Note: the PDK is modified. The flow below ran on ASAP7 with modified .lib files, in which the cells' delays, pin capacitances and power were randomly rescaled. The results are therefore not those of the original ASAP7. The other PDK files (.lef, .gds, wire RC) are unchanged.

### src/rtl/digit_scan_mux.sv
// ---------------------------------------------------------------------------
// digit_scan_mux
//
// Time-multiplexed scanner for a common-anode style multi-digit display.
// Each enabled digit owns a slot of SLOT_CYCLES clocks. Optionally the first
// BLANK_CYCLES of every slot keep all anodes off (dead time) so the segment
// lines can settle before the next digit lights up. Digits whose mask bit is
// clear are skipped. frame_tick marks the start of each new frame, i.e. the
// slot in which the scan wrapped back to a lower (or the same) index.
//
// Build option:
//   DIGIT_SCAN_DEADTIME_EN  defined   -> every slot starts with BLANK_CYCLES
//                                        of blanking (IDLE/advance -> BLANK)
//                           undefined -> no blanking, IDLE/advance go straight
//                                        to SCAN; BLANK_CYCLES has no effect
//
// Ports:
//   clk         in   system clock, rising edge
//   reset       in   asynchronous, active-low reset
//   digits_in   in   packed digit values, digit k at [k*DATA_W +: DATA_W]
//   digit_mask  in   per-digit scan enable (1 = scanned)
//   data_out    out  registered value of the selected digit (0 when idle)
//   digit_en_n  out  active-low, one-cold anode enables
//   digit_idx   out  index of the digit owning the current slot
//   frame_tick  out  one-cycle pulse in the first cycle after a wrapping advance
// ---------------------------------------------------------------------------
module digit_scan_mux #(
    parameter int N_DIGITS     = 2,
    parameter int DATA_W       = 4,
    parameter int SLOT_CYCLES  = 20000,
    parameter int BLANK_CYCLES = 16,
    localparam int IDX_W       = (N_DIGITS > 1) ? $clog2(N_DIGITS) : 1
) (
    input  logic                         clk,
    input  logic                         reset,
    input  logic [N_DIGITS*DATA_W-1:0]   digits_in,
    input  logic [N_DIGITS-1:0]          digit_mask,
    output logic [DATA_W-1:0]            data_out,
    output logic [N_DIGITS-1:0]          digit_en_n,
    output logic [IDX_W-1:0]             digit_idx,
    output logic                         frame_tick
);

    localparam int CNT_W = (SLOT_CYCLES > 1) ? $clog2(SLOT_CYCLES) : 1;
    localparam logic [CNT_W-1:0] CNT_LAST   = CNT_W'(SLOT_CYCLES - 1);
    localparam logic [CNT_W-1:0] BLANK_LAST = CNT_W'(BLANK_CYCLES - 1);

    typedef enum logic [1:0] {
        ST_IDLE  = 2'd0,
        ST_BLANK = 2'd1,
        ST_SCAN  = 2'd2
    } state_t;

    // State a new slot starts in. Without dead time the BLANK state is
    // unreachable and every slot lights its digit from cnt 0.
`ifdef DIGIT_SCAN_DEADTIME_EN
    localparam state_t SLOT_ENTRY = ST_BLANK;
`else
    localparam state_t SLOT_ENTRY = ST_SCAN;
`endif

    // -----------------------------------------------------------------------
    // Registers and their next values
    // -----------------------------------------------------------------------
    state_t                 state_reg,  state_next;
    logic [CNT_W-1:0]       cnt_reg,    cnt_next;
    logic [IDX_W-1:0]       idx_reg,    idx_next;
    logic [DATA_W-1:0]      data_reg,   data_next;
    logic [N_DIGITS-1:0]    en_n_reg,   en_n_next;
    logic                   tick_reg,   tick_next;

    // -----------------------------------------------------------------------
    // Digit unpacking and "next enabled digit" search
    // -----------------------------------------------------------------------
    logic [DATA_W-1:0]      digit_arr [N_DIGITS];
    logic [N_DIGITS-1:0]    above_sel;     // enabled digits above idx_reg
    logic [IDX_W-1:0]       low_idx;       // lowest enabled digit
    logic [IDX_W-1:0]       above_idx;     // lowest enabled digit above idx_reg
    logic                   above_found;
    logic                   mask_any;

    genvar gi;
    generate
        for (gi = 0; gi < N_DIGITS; gi++) begin : g_digit
            assign digit_arr[gi] = digits_in[gi*DATA_W +: DATA_W];
            assign above_sel[gi] = digit_mask[gi] && (IDX_W'(gi) > idx_reg);
        end
    endgenerate

    assign above_found = |above_sel;
    assign mask_any    = |digit_mask;

    // Two priority encoders; scanning downward leaves the lowest hit.
    always_comb begin
        low_idx   = '0;
        above_idx = '0;
        for (int i = N_DIGITS - 1; i >= 0; i--) begin
            if (digit_mask[i]) begin
                low_idx = IDX_W'(i);
            end
            if (above_sel[i]) begin
                above_idx = IDX_W'(i);
            end
        end
    end

    // -----------------------------------------------------------------------
    // Process 1: state register (outputs are registered alongside)
    // -----------------------------------------------------------------------
    always_ff @(posedge clk or negedge reset) begin
        if (!reset) begin
            state_reg <= ST_IDLE;
            cnt_reg   <= '0;
            idx_reg   <= '0;
            data_reg  <= '0;
            en_n_reg  <= '1;
            tick_reg  <= 1'b0;
        end else begin
            state_reg <= state_next;
            cnt_reg   <= cnt_next;
            idx_reg   <= idx_next;
            data_reg  <= data_next;
            en_n_reg  <= en_n_next;
            tick_reg  <= tick_next;
        end
    end

    // -----------------------------------------------------------------------
    // Process 2: next-state logic
    // cnt runs across the whole slot (blanking included), so the slot length
    // is SLOT_CYCLES whether or not dead time is built in.
    // -----------------------------------------------------------------------
    always_comb begin
        state_next = state_reg;
        cnt_next   = cnt_reg;
        idx_next   = idx_reg;
        tick_next  = 1'b0;

        if (!mask_any) begin
            // Nothing to show: park regardless of where we are in the slot.
            state_next = ST_IDLE;
            cnt_next   = '0;
            idx_next   = '0;
        end else begin
            case (state_reg)
                ST_IDLE: begin
                    state_next = SLOT_ENTRY;
                    cnt_next   = '0;
                    idx_next   = low_idx;
                end
                ST_BLANK: begin
                    cnt_next = cnt_reg + 1'b1;
                    if (cnt_reg == BLANK_LAST) begin
                        state_next = ST_SCAN;
                    end
                end
                ST_SCAN: begin
                    if (cnt_reg == CNT_LAST) begin
                        // Slot boundary: move to the next enabled digit,
                        // wrapping to the lowest one when none lies above.
                        state_next = SLOT_ENTRY;
                        cnt_next   = '0;
                        idx_next   = above_found ? above_idx : low_idx;
                        tick_next  = !above_found;
                    end else begin
                        cnt_next = cnt_reg + 1'b1;
                    end
                end
                default: begin
                    state_next = ST_IDLE;
                    cnt_next   = '0;
                    idx_next   = '0;
                end
            endcase
        end
    end

    // -----------------------------------------------------------------------
    // Process 3: output logic (values loaded into the output registers)
    // The enable also requires the digit's live mask bit, so a digit that is
    // disabled mid-slot goes dark on the next edge while its slot keeps
    // running. Only one bit is ever cleared, so the enables stay one-cold.
    // -----------------------------------------------------------------------
    always_comb begin
        en_n_next = '1;
        data_next = '0;
        if (state_next != ST_IDLE) begin
            data_next = digit_arr[idx_next];
        end
        if ((state_next == ST_SCAN) && digit_mask[idx_next]) begin
            en_n_next[idx_next] = 1'b0;
        end
    end

    assign data_out   = data_reg;
    assign digit_en_n = en_n_reg;
    assign digit_idx  = idx_reg;
    assign frame_tick = tick_reg;

endmodule

### config.mk
export PLATFORM = asap7
export DESIGN_NAME = digit_scan_mux
export DESIGN_NICKNAME = d
export VERILOG_FILES = /design/src/rtl/digit_scan_mux.sv
export SDC_FILE = /design/constraint.sdc
export NUM_CORES = 1
export LEC_CHECK = 0
export BUFFER_PORTS_ARGS = -buffer_cell BUFx2_ASAP7_75t_R
export CAP_MARGIN = 40
export CORE_UTILIZATION = 40
export CORNER = TC
export CTS_BUF_LIST = BUFx8_ASAP7_75t_R
export CTS_CLUSTER_DIAMETER = 5
export DETAILED_ROUTE_END_ITERATION = 10
export PLACE_DENSITY_LB_ADDON = 0.08
export SYNTH_ARGS = -nofsm -noshare
export SYNTH_HDL_FRONTEND = slang
export SYNTH_SLANG_ARGS = --single-unit
export TC_NLDM_LIB_FILES = /design/modified/asap7sc7p5t_AO_RVT_TT_nldm_211120.lib /design/modified/asap7sc7p5t_INVBUF_RVT_TT_nldm_220122.lib /design/modified/asap7sc7p5t_OA_RVT_TT_nldm_211120.lib /design/modified/asap7sc7p5t_SIMPLE_RVT_TT_nldm_211120.lib /design/modified/asap7sc7p5t_SEQ_RVT_TT_nldm_220123.lib
### constraint.sdc
# times in ps, capacitances in fF
create_clock -name clk -period 720 [get_ports clk]
set_input_delay 0 -clock clk [delete_from_list [all_inputs] [get_ports clk]]
set_output_delay 0 -clock clk [all_outputs]
set_load 0.5 [all_outputs]
### asap7_excerpts/config.mk
# From asap7/config.mk (excerpt)
# The design's config.mk overrides what is set with ?=.
export DONT_USE_CELLS          = *x1p*_ASAP7* *xp*_ASAP7*
export DONT_USE_CELLS          += SDF* ICG*
export IO_PLACER_H             ?= M4
export IO_PLACER_V             ?= M5
export MIN_ROUTING_LAYER       ?= M2
export MIN_CLK_ROUTING_LAYER   ?= M4
export MAX_ROUTING_LAYER       ?= M7
### asap7_excerpts/tech.lef
# From asap7/lef/asap7_tech_1x_201209.lef (excerpt)
LAYER M1
  TYPE ROUTING ;
  DIRECTION VERTICAL ;
  PITCH 0.036 ;
  WIDTH 0.018 ;
END M1
LAYER M2
  TYPE ROUTING ;
  DIRECTION HORIZONTAL ;
  WIDTH 0.018 ;
  PITCH 0.045 0.036 ;
END M2
LAYER M3
  TYPE ROUTING ;
  DIRECTION VERTICAL ;
  PITCH 0.036 ;
  WIDTH 0.018 ;
END M3
LAYER M4
  TYPE ROUTING ;
  DIRECTION HORIZONTAL ;
  PITCH 0.048 ;
  WIDTH 0.024 ;
END M4
LAYER M5
  TYPE ROUTING ;
  DIRECTION VERTICAL ;
  PITCH 0.048 ;
  WIDTH 0.024 ;
END M5
LAYER M6
  TYPE ROUTING ;
  DIRECTION HORIZONTAL ;
  PITCH 0.064 ;
  WIDTH 0.032 ;
END M6
LAYER M7
  TYPE ROUTING ;
  DIRECTION VERTICAL ;
  PITCH 0.064 ;
  WIDTH 0.032 ;
  TYPE ROUTING ;
  DIRECTION VERTICAL ;
END M7
# From asap7/lef/asap7sc7p5t_28_R_1x_220121a.lef (excerpt)
SITE asap7sc7p5t
  CLASS CORE ;
  SIZE 0.054 BY 0.270 ;
END asap7sc7p5t
### asap7_excerpts/setRC.tcl
# From asap7/setRC.tcl (excerpt)
# Resistance in kohm and capacitance in fF, per um of wire. Final timing uses extracted values instead.
set_layer_rc -layer M2 -resistance 4.62311E-02 -capacitance 1.84542E-01
set_layer_rc -layer M3 -resistance 3.63251E-02 -capacitance 1.53955E-01
set_layer_rc -layer M4 -resistance 2.03083E-02 -capacitance 1.89434E-01
set_layer_rc -layer M5 -resistance 1.93005E-02 -capacitance 1.71593E-01
set_layer_rc -layer M6 -resistance 1.18619E-02 -capacitance 1.76146E-01
set_layer_rc -layer M7 -resistance 1.25311E-02 -capacitance 1.47030E-01
set_wire_rc -signal -resistance 3.23151E-02 -capacitance 1.73323E-01
set_wire_rc -clock -resistance 5.13971E-02 -capacitance 1.44549E-01
### asap7_excerpts/modified/cells.lib
/* modified .lib: these are not the original PDK's values */
/* An excerpt, not the whole library; the values are the modified ones that the flow read. Cells:
   for some kinds of gate, the type with the most total area after synthesis. Some cells of the
   worst setup path after layout are included. Some of that path's arcs have their delay table, with
   only the index points near the path's slews and loads. Where several tables fit an arc's edges,
   the slowest sets its delay; tables that set no delay on this path are left out. The other tables
   are samples, cut to their first index points. Units and nominal conditions, the same in each
   file, are given once. Everything else is left out. */
/* /design/modified/asap7sc7p5t_AO_RVT_TT_nldm_211120.lib (modified) */
library (asap7sc7p5t_AO_RVT_TT_nldm_211120) {
  delay_model : table_lookup;
  capacitive_load_unit (1,ff);
  leakage_power_unit : "1pW";
  time_unit : "1ps";
  voltage_unit : "1V";
  nom_voltage : 0.7;
  lu_table_template (delay_template_7x7_x1) {
    variable_1 : input_net_transition;
    variable_2 : total_output_net_capacitance;
  }
  cell (AO32x1_ASAP7_75t_R) {
    area : 0.11664;
    leakage_power () {
      value : 63.0424;
    }
    pin (Y) {
      direction : output;
      function : "(A1 * A2 * A3) + (B1 * B2)";
      max_capacitance : 46.08;
      timing () {
        related_pin : "A1";
        timing_sense : positive_unate;
        timing_type : combinational;
        cell_rise (delay_template_7x7_x1) {
          index_1 ("5, 10, 20");
          index_2 ("0.72, 1.44");
          values ( \
            "17.2084, 20.0625", \
            "18.2141, 21.1099", \
            "20.6, 23.4882" \
          );
        }
      }
    }
    pin (A1) {
      direction : input;
      capacitance : 0.427039;
    }
    pin (A2) {
      direction : input;
      capacitance : 0.354341;
    }
    pin (A3) {
      direction : input;
      capacitance : 0.395528;
    }
    pin (B1) {
      direction : input;
      capacitance : 0.376593;
    }
    pin (B2) {
      direction : input;
      capacitance : 0.340963;
    }
  }
}
/* /design/modified/asap7sc7p5t_INVBUF_RVT_TT_nldm_220122.lib (modified) */
library (asap7sc7p5t_INVBUF_RVT_TT_nldm_211120) {
  lu_table_template (delay_template_7x7_x1) {
    variable_1 : input_net_transition;
    variable_2 : total_output_net_capacitance;
  }
  cell (BUFx2_ASAP7_75t_R) {
    area : 0.0729;
    leakage_power () {
      value : 76.3986;
    }
    pin (Y) {
      direction : output;
      function : "A";
      max_capacitance : 92.16;
      timing () {
        related_pin : "A";
        timing_sense : positive_unate;
        timing_type : combinational;
        cell_rise (delay_template_7x7_x1) {
          index_1 ("5, 10, 20");
          index_2 ("1.44, 2.88, 5.76");
          values ( \
            "11.6546, 13.9364, 18.0482", \
            "12.878, 15.1118, 19.299", \
            "15.1012, 17.3502, 21.4439" \
          );
        }
      }
    }
    pin (A) {
      direction : input;
      capacitance : 0.59305;
    }
  }
  cell (INVx1_ASAP7_75t_R) {
    area : 0.04374;
    leakage_power () {
      value : 31.2069;
    }
    pin (Y) {
      direction : output;
      function : "!A";
      max_capacitance : 46.08;
      timing () {
        related_pin : "A";
        timing_sense : negative_unate;
        timing_type : combinational;
        cell_rise (delay_template_7x7_x1) {
          index_1 ("5, 10, 20");
          index_2 ("0.72, 1.44");
          values ( \
            "6.49272, 9.25077", \
            "8.1774, 10.9189", \
            "10.8976, 14.3525" \
          );
        }
      }
    }
    pin (A) {
      direction : input;
      capacitance : 0.576533;
    }
  }
}
/* /design/modified/asap7sc7p5t_OA_RVT_TT_nldm_211120.lib (modified) */
library (asap7sc7p5t_OA_RVT_TT_nldm_211120) {
  lu_table_template (delay_template_7x7_x1) {
    variable_1 : input_net_transition;
    variable_2 : total_output_net_capacitance;
  }
  cell (OAI21x1_ASAP7_75t_R) {
    area : 0.11664;
    leakage_power () {
      value : 89.6544;
    }
    pin (Y) {
      direction : output;
      function : "(!A1 * !A2) + (!B)";
      max_capacitance : 46.08;
      timing () {
        related_pin : "A1";
        timing_sense : negative_unate;
        timing_type : combinational;
        cell_rise (delay_template_7x7_x1) {
          index_1 ("5, 10, 20");
          index_2 ("0.72, 1.44, 2.88");
          values ( \
            "8.88518, 11.336, 16.2", \
            "10.1898, 12.6652, 17.5599", \
            "12.8959, 15.4998, 20.4115" \
          );
        }
      }
    }
    pin (A1) {
      direction : input;
      capacitance : 0.956664;
    }
    pin (A2) {
      direction : input;
      capacitance : 0.819147;
    }
    pin (B) {
      direction : input;
      capacitance : 1.07559;
    }
  }
}
/* /design/modified/asap7sc7p5t_SIMPLE_RVT_TT_nldm_211120.lib (modified) */
library (asap7sc7p5t_SIMPLE_RVT_TT_nldm_211120) {
  lu_table_template (delay_template_7x7_x1) {
    variable_1 : input_net_transition;
    variable_2 : total_output_net_capacitance;
  }
  power_lut_template (power_template_7x7_x1) {
    variable_1 : input_transition_time;
    variable_2 : total_output_net_capacitance;
  }
  cell (AND2x2_ASAP7_75t_R) {
    area : 0.08748;
    pin (Y) {
      direction : output;
      function : "(A * B)";
      max_capacitance : 92.16;
      timing () {
        related_pin : "B";
        timing_sense : positive_unate;
        timing_type : combinational;
        cell_rise (delay_template_7x7_x1) {
          index_1 ("10, 20");
          index_2 ("1.44, 2.88");
          values ( \
            "19.3586, 22.6756", \
            "22.1629, 25.4554" \
          );
        }
      }
    }
    pin (A) {
      direction : input;
      capacitance : 0.473659;
    }
    pin (B) {
      direction : input;
      capacitance : 0.515796;
    }
  }
  cell (AND3x1_ASAP7_75t_R) {
    area : 0.08748;
    leakage_power () {
      value : 54.4104;
    }
    pin (Y) {
      direction : output;
      function : "(A * B * C)";
      max_capacitance : 46.08;
      internal_power () {
        related_pin : "C";
        rise_power (power_template_7x7_x1) {
          index_1 ("5, 10, 20");
          index_2 ("0.72, 1.44");
          values ( \
            "0.100957, 0.105361", \
            "0.0976374, 0.10184", \
            "0.092743, 0.0965556" \
          );
        }
      }
    }
    pin (A) {
      direction : input;
      capacitance : 0.57796;
    }
    pin (B) {
      direction : input;
      capacitance : 0.541955;
    }
    pin (C) {
      direction : input;
      capacitance : 0.541244;
    }
  }
  cell (NAND2x1_ASAP7_75t_R) {
    area : 0.08748;
    leakage_power () {
      value : 74.8131;
    }
    pin (Y) {
      direction : output;
      function : "(!A) + (!B)";
      max_capacitance : 46.08;
      timing () {
        related_pin : "A";
        timing_sense : negative_unate;
        timing_type : combinational;
        cell_rise (delay_template_7x7_x1) {
          index_1 ("5, 10");
          index_2 ("0.72, 1.44, 2.88");
          values ( \
            "7.78283, 10.006, 14.3421", \
            "9.06937, 11.3655, 15.6871" \
          );
        }
      }
      internal_power () {
        related_pin : "B";
        rise_power (power_template_7x7_x1) {
          index_1 ("5, 10");
          index_2 ("0.72, 1.44, 2.88");
          values ( \
            "0.178383, 0.185479, 0.191227", \
            "0.171366, 0.176925, 0.183356" \
          );
        }
      }
    }
    pin (A) {
      direction : input;
      capacitance : 0.871361;
    }
    pin (B) {
      direction : input;
      capacitance : 0.871491;
    }
  }
  cell (NOR2x1_ASAP7_75t_R) {
    area : 0.08748;
    leakage_power () {
      value : 50.0583;
    }
    pin (Y) {
      direction : output;
      function : "(!A * !B)";
      max_capacitance : 46.08;
      timing () {
        related_pin : "A";
        timing_sense : negative_unate;
        timing_type : combinational;
        cell_rise (delay_template_7x7_x1) {
          index_1 ("5, 10, 20");
          index_2 ("0.72, 1.44");
          values ( \
            "11.7751, 15.3347", \
            "13.6828, 17.2705", \
            "16.7116, 20.7038" \
          );
        }
      }
    }
    pin (A) {
      direction : input;
      capacitance : 0.871183;
    }
    pin (B) {
      direction : input;
      capacitance : 0.884947;
    }
  }
  cell (OR3x1_ASAP7_75t_R) {
    area : 0.08748;
    leakage_power () {
      value : 84.9564;
    }
    pin (Y) {
      direction : output;
      function : "(A) + (B) + (C)";
      max_capacitance : 46.08;
    }
    pin (A) {
      direction : input;
      capacitance : 0.697981;
    }
    pin (B) {
      direction : input;
      capacitance : 0.652613;
    }
    pin (C) {
      direction : input;
      capacitance : 0.652951;
    }
  }
  cell (OR4x1_ASAP7_75t_R) {
    area : 0.10206;
    pin (Y) {
      direction : output;
      function : "(A) + (B) + (C) + (D)";
      max_capacitance : 46.08;
      timing () {
        related_pin : "D";
        timing_sense : positive_unate;
        timing_type : combinational;
        cell_fall (delay_template_7x7_x1) {
          index_1 ("20, 40");
          index_2 ("1.44, 2.88");
          values ( \
            "42.7555, 49.2208", \
            "46.0878, 52.5204" \
          );
        }
      }
    }
    pin (A) {
      direction : input;
      capacitance : 0.703487;
    }
    pin (B) {
      direction : input;
      capacitance : 0.651189;
    }
    pin (C) {
      direction : input;
      capacitance : 0.646377;
    }
    pin (D) {
      direction : input;
      capacitance : 0.669334;
    }
  }
  cell (OR5x1_ASAP7_75t_R) {
    area : 0.11664;
    pin (Y) {
      direction : output;
      function : "(A) + (B) + (C) + (D) + (E)";
      max_capacitance : 46.08;
      timing () {
        related_pin : "D";
        timing_sense : positive_unate;
        timing_type : combinational;
        cell_fall (delay_template_7x7_x1) {
          index_1 ("40, 80");
          index_2 ("1.44, 2.88, 5.76");
          values ( \
            "54.8164, 61.9287, 73.5511", \
            "60.281, 67.5583, 79.3103" \
          );
        }
      }
      timing () {
        related_pin : "E";
        timing_sense : positive_unate;
        timing_type : combinational;
        cell_fall (delay_template_7x7_x1) {
          index_1 ("40, 80, 160");
          index_2 ("2.88, 5.76");
          values ( \
            "62.1857, 73.8063", \
            "67.1178, 78.8453", \
            "73.6414, 85.6408" \
          );
        }
      }
    }
    pin (A) {
      direction : input;
      capacitance : 0.60966;
    }
    pin (B) {
      direction : input;
      capacitance : 0.554207;
    }
    pin (C) {
      direction : input;
      capacitance : 0.552247;
    }
    pin (D) {
      direction : input;
      capacitance : 0.55299;
    }
    pin (E) {
      direction : input;
      capacitance : 0.597014;
    }
  }
  cell (TIEHIx1_ASAP7_75t_R) {
    area : 0.04374;
    leakage_power () {
      value : 0.491026;
    }
    pin (H) {
      direction : output;
      function : "1";
    }
  }
  cell (XOR2x2_ASAP7_75t_R) {
    area : 0.16038;
    leakage_power () {
      value : 210.58;
    }
    pin (Y) {
      direction : output;
      function : "(A * !B) + (!A * B)";
      max_capacitance : 92.16;
      timing () {
        related_pin : "B";
        timing_sense : negative_unate;
        timing_type : combinational;
        when : "A";
        cell_rise (delay_template_7x7_x1) {
          index_1 ("5, 10, 20");
          index_2 ("1.44, 2.88");
          values ( \
            "38.7161, 43.2265", \
            "40.7871, 45.2979", \
            "44.9099, 49.4201" \
          );
        }
      }
    }
    pin (A) {
      direction : input;
      capacitance : 0.819545;
    }
    pin (B) {
      direction : input;
      capacitance : 0.865108;
    }
  }
}
/* /design/modified/asap7sc7p5t_SEQ_RVT_TT_nldm_220123.lib (modified) */
library (asap7sc7p5t_SEQ_RVT_TT_nldm_220123) {
  lu_table_template (delay_template_7x7) {
    variable_1 : input_net_transition;
    variable_2 : total_output_net_capacitance;
  }
  power_lut_template (passive_power_template_7x1) {
    variable_1 : input_transition_time;
  }
  cell (DFFASRHQNx1_ASAP7_75t_R) {
    area : 0.37908;
    leakage_power () {
      value : 314.525;
    }
    pin (QN) {
      direction : output;
      function : "IQN";
      max_capacitance : 46.08;
      timing () {
        related_pin : "CLK";
        timing_sense : non_unate;
        timing_type : rising_edge;
        cell_fall (delay_template_7x7) {
          index_1 ("10, 20");
          index_2 ("1.44, 2.88, 5.76");
          values ( \
            "49.0835, 56.5352, 67.5471", \
            "51.8379, 59.2911, 70.3049" \
          );
        }
      }
    }
    pin (CLK) {
      direction : input;
      capacitance : 0.462899;
      internal_power () {
        when : "(!D * !RESETN * !SETN * !QN)";
        rise_power (passive_power_template_7x1) {
          index_1 ("5, 10");
          values ( \
            "0.301726, 0.298442" \
          );
        }
      }
    }
    pin (D) {
      direction : input;
      capacitance : 0.561679;
    }
    pin (RESETN) {
      direction : input;
      capacitance : 0.73979;
    }
    pin (SETN) {
      direction : input;
      capacitance : 1.07945;
    }
    ff (IQN,IQNN) {
      clear : "!SETN";
      clocked_on : "CLK";
      next_state : "!D";
      preset : "!RESETN";
    }
  }
}
# results with the modified .lib
Cells and area after synthesis, for the excerpt's cell types
Cells by type: DFFASRHQNx1 (count 25, total area 9.477 um^2); NAND2x1 (count 21, total area 1.837 um^2); AND3x1 (count 11, total area 0.962 um^2); OR3x1 (count 9, total area 0.787 um^2); OR4x1 (count 7, total area 0.714 um^2); OAI21x1 (count 6, total area 0.700 um^2); INVx1 (count 13, total area 0.569 um^2); AND2x2 (count 6, total area 0.525 um^2); NOR2x1 (count 5, total area 0.437 um^2); BUFx2 (count 5, total area 0.364 um^2); OR5x1 (count 3, total area 0.350 um^2); XOR2x2 (count 2, total area 0.321 um^2); AO32x1 (count 1, total area 0.117 um^2); TIEHIx1 (count 1, total area 0.044 um^2); types not in the excerpt (8) (count 19, total area 2.231 um^2); all cells (count 134, total area 19.435 um^2).

Cell delays on the worst setup path of the routed design
Loads are pin plus wire capacitance. Wire resistance can move a delay away from a plain table lookup.

Path kind: register -> register. Launch clock arrival: 30.3 ps.

Arcs: DFFASRHQNx1 (pins CLK to QN, edge in and out rise to fall, wire delay to the input 0.0 ps, slew at the input 11.6 ps, output load 4.57 fF, cell delay 63.2 ps); OR5x1 (pins E to Y, edge in and out fall to fall, wire delay to the input 0.2 ps, slew at the input 42.3 ps, output load 4.64 fF, cell delay 69.3 ps); OR5x1 (pins D to Y, edge in and out fall to fall, wire delay to the input 0.5 ps, slew at the input 44.9 ps, output load 3.86 fF, cell delay 66.4 ps); OR4x1 (pins D to Y, edge in and out fall to fall, wire delay to the input 0.2 ps, slew at the input 39.0 ps, output load 1.49 fF, cell delay 46.1 ps); XOR2x2 (pins B to Y, edge in and out fall to rise, wire delay to the input 0.1 ps, slew at the input 19.4 ps, output load 0.54 fF, cell delay 41.9 ps); AND2x2 (pins B to Y, edge in and out rise to rise, wire delay to the input 0.0 ps, slew at the input 10.9 ps, output load 0.59 fF, cell delay 17.7 ps).

Arrival time: 336.1 ps. Data required time: 737.4 ps. Path slack: 401.4 ps.

# results with the modified .lib
==> summary.txt <==
Clock network
  – Hold buffer count at cts: 15
  – Insertion delay to the later sink of the worst-skew pair: 31 ps
  – TritonCTS clock tree: done
  – Clock buffer count from CTS: 3
  – Reg clk slew, reported paths: 12 ps
  – # clock sinks: 25
  – Number of setup buffers added after CTS: 0
  – CTS root buf: BUFx8
  – Maximum clock path buffer count: 2
  – H-tree depth: 1
  – Cts repair resizes: 0

Die
  – Die ar.: 80.5 µm²
  – Row count: 25
  – Die X-Extent: 8.97 µm
  – Initial Utilization: 0.417
  – Die H: 8.97 µm
  – IO Count: 20
  – Core area: 46.7 µm²

Setup path
  – Crit-path max cell delay: 69 ps
  – Worst Setup End Kind: register
  – Type of origin of the critical path: register
  – Reg2Reg Depth: 5
  – Launch point of the critical path: cnt_reg[0]$_DFF_PN0_
  – Setup CP Type: register to register
  – Cell breakdown of the critical path: OR5x1 > OR5x1 > OR4x1 > XOR2x2 > AND2x2
  – Cell family with most CP delay: simple AND/OR/NAND/NOR gates
  – Worst endpoint required time: 737 ps
  – Worst R2R Setup Slack: 401 ps
  – WP buf/inv: 0
  – R2r startpoint: cnt_reg[0]$_DFF_PN0_
  – Critical path data arrival time: 336 ps
  – CP max stage cell: OR5x1
  – Crit-path most repeated cell: OR5x1
  – Worst-path maximum fanout: 6
  – Crit Reg-Reg Endpoint: cnt_reg[14]$_DFF_PN0_

Timing
  – Final hold violation count: 0
  – Setup TNS: 0 ps
  – Relative slew slack: 0.756
  – Fin crit period: 319 ps
  – Final period util: 0.443
  – Hold WS: 5.24 ps
  – Actual slew at the worst max-slew pin: 78.2 ps
  – RSZ-0062 raised after global routing: no
  – Setup Skew: 1.53 ps
  – Max Freq: 3140 MHz
  – # setup viols final: 0
  – Final Max Slew Viols: 0

Pwr
  – P_int: 0.0587 mW
  – PwrDens: 3270 nW/µm²
  – Max VDD drop: 1.08 mV
  – LEAKAGE: 12.2 nW
  – Sequential share of power: 0.436
  – Combinational Power Share: 0.198
  – Net Switching: 0.0219 mW
  – Switching share of power: 0.271
  – Clock power share: 0.366

Global route
  – Gr ovfl total: 0
  – GRT Total Usage: 0.0533
  – First-pass GRT wire length: 545 µm
  – Pin count of the biggest net entering global routing: 26
  – Vias in the first global route: 1,314

Synthesis
  – Post-synth cell types: 22
  – Post-Syn Area: 19.4 µm²
  – Seq/Total Area, Yosys: 0.488
  – Syn Inst Count: 134
  – Synth Area per Inst: 0.145 µm²
  – Yosys warnings: 1
  – #FFs+latches synth: 25

Finish
  – Max reg flops: 15
  – Nets@finish: 204
  – Diode count: 0
  – Syn-to-layout area delta: 26.7%
  – Layout cell share with drive strength beyond 1: 0.298
  – Fillcell total: 249
  – Non-Filler Instances: 241

Worst hold path
  – Worst Hold End: digit_en_n[1]$_DFF_PN1_
  – Worst Hold Launch: digit_mask[1]
  – Min-Delay Path Class: input pin to register
  – Worst Hold Depth: 3

Place
  – DP HPWL: 245 µm
  – Cells after DPL: 222
  – IO buf count: 19
  – Routability cong.: 0.488

Detailed routing
  – Initial detailed-routing violation count: 19
  – # DRC: 0
  – Vias: 1,425
  – Vias per cell: 5.91
  – Routed WL per cell: 1.34 µm
  – Total Wirelength: 324 µm
  – Detailed Routing Iterations Pass 1: 2
  – Final ANT Viol Nets: 0

Outcome
  – Status: finished clean

Flow run
  – Max_cap viols: 0
==> through the flow <==
step	total power, mW	cell area [µm²]	utilization	worst slack, ps
6_report	0.0806	24.6	0.528	401
5_1_grt	0.0831	24.6	0.528	396
4_1_cts	0.0811	24.6	0.528	401
3_5_place_dp	0.0496	23.0	0.492	403
3_3_place_gp	0.0494	23.0	0.492	406
2_1_floorplan	0.0454	20.5	-	413
==> power by group through the flow <==
stage | Sequential, mW | Combinational [mW] | Clock, mW
global placement | 0.0356 | 0.0138 | 0
detailed placement | 0.0357 | 0.0139 | 0
global route | 0.0353 | 0.0168 | 0.0311
finish | 0.0352 | 0.0160 | 0.0295
CTS | 0.0352 | 0.0160 | 0.0299
floorplan | 0.0355 | 0.00988 | 0
==> metal layers <==
metal	routed length, µm	up-vias	GRT usage
M1	-	548	-
M2	129	799	0.115
M3	157	63	0.107
M4	22	15	0.0147
M5	14	0	0.0236
M6	0	0	0
M7	0	-	0
==> synth_stat cells, drive strengths merged <==
library cell / n / area (µm²)
TIEHI: 1 / 0.0437
AOI21: 1 / 0.117
OA211: 4 / 0.467
AND5: 2 / 0.233
NOR3: 2 / 0.452
OAI21: 6 / 0.700
OR2: 4 / 0.350
OA21: 3 / 0.306
AND4: 3 / 0.306
AND2: 6 / 0.525
OR3: 9 / 0.787
DFFASRHQN: 25 / 9.48
BUF: 5 / 0.365
OR5: 3 / 0.350
INV: 13 / 0.569
NAND2: 21 / 1.84
NOR2: 5 / 0.437
AO32: 1 / 0.117
AND3: 11 / 0.962
OR4: 7 / 0.714
XOR2: 2 / 0.321
==> cells by family (layout without fill, tap and decap cells) <==
group	Yosys count	after routing	synth area share
AOI/OAI and AO/OA	15	15	0.0878
xor gates and xnor gates	2	2	0.0165
buffers and inverters	18	51	0.0480
and+or+nand+nor	73	73	0.358
DFF	25	25	0.488
other	1	25	0.00225
==> layout by cell type, fill, tap and decap left out <==
cell and instances:
BUFx2 34, DFFASRHQNx1 25, TIEHIx1 25, NAND2x1 21
INVx1 14, AND3x1 11, OR3x1 9, OR4x1 7
AND2x2 6, OAI21x1 6, NOR2x1 5, OA211x2 4
OR2x2 4, AND4x1 3, OA21x2 3, OR5x1 3
BUFx8 3, AND5x1 2, XOR2x2 2, NOR3x1 1
AOI21x1 1, AO32x1 1, NOR3x2 1
==> worst max-delay path by stage <==
stage                                 end  slack, ps  depth (start not counted)
finish              cnt_reg[14]$_DFF_PN0_        401                          5
global route        cnt_reg[14]$_DFF_PN0_        396                          5
CTS                 cnt_reg[14]$_DFF_PN0_        401                          5
detailed placement  cnt_reg[14]$_DFF_PN0_        403                          5
global placement    cnt_reg[14]$_DFF_PN0_        406                          5
floorplan           cnt_reg[14]$_DFF_PN0_        413                          5
==> area by class of cell <==
type / instances / area, µm² / area share
tie cells: 25 / 1.09 / 0.0444
repair buffers: 34 / 2.48 / 0.101
clock buffers: 3 / 0.525 / 0.0213
multi-input cells: 90 / 8.98 / 0.365
flip-flops and latches: 25 / 9.48 / 0.385
well taps: 50 / 1.46 / 0.0592
inverters: 13 / 0.569 / 0.0231
clock inverters: 1 / 0.0437 / 0.00178
==> worst reg2reg max path, stage by stage (launching register included) <==
cell,delay [ps]
DFFASRHQNx1,63
OR5x1,70
OR5x1,67
OR4x1,46
XOR2x2,42
AND2x2,18
(Power assumes the default switching activity.)
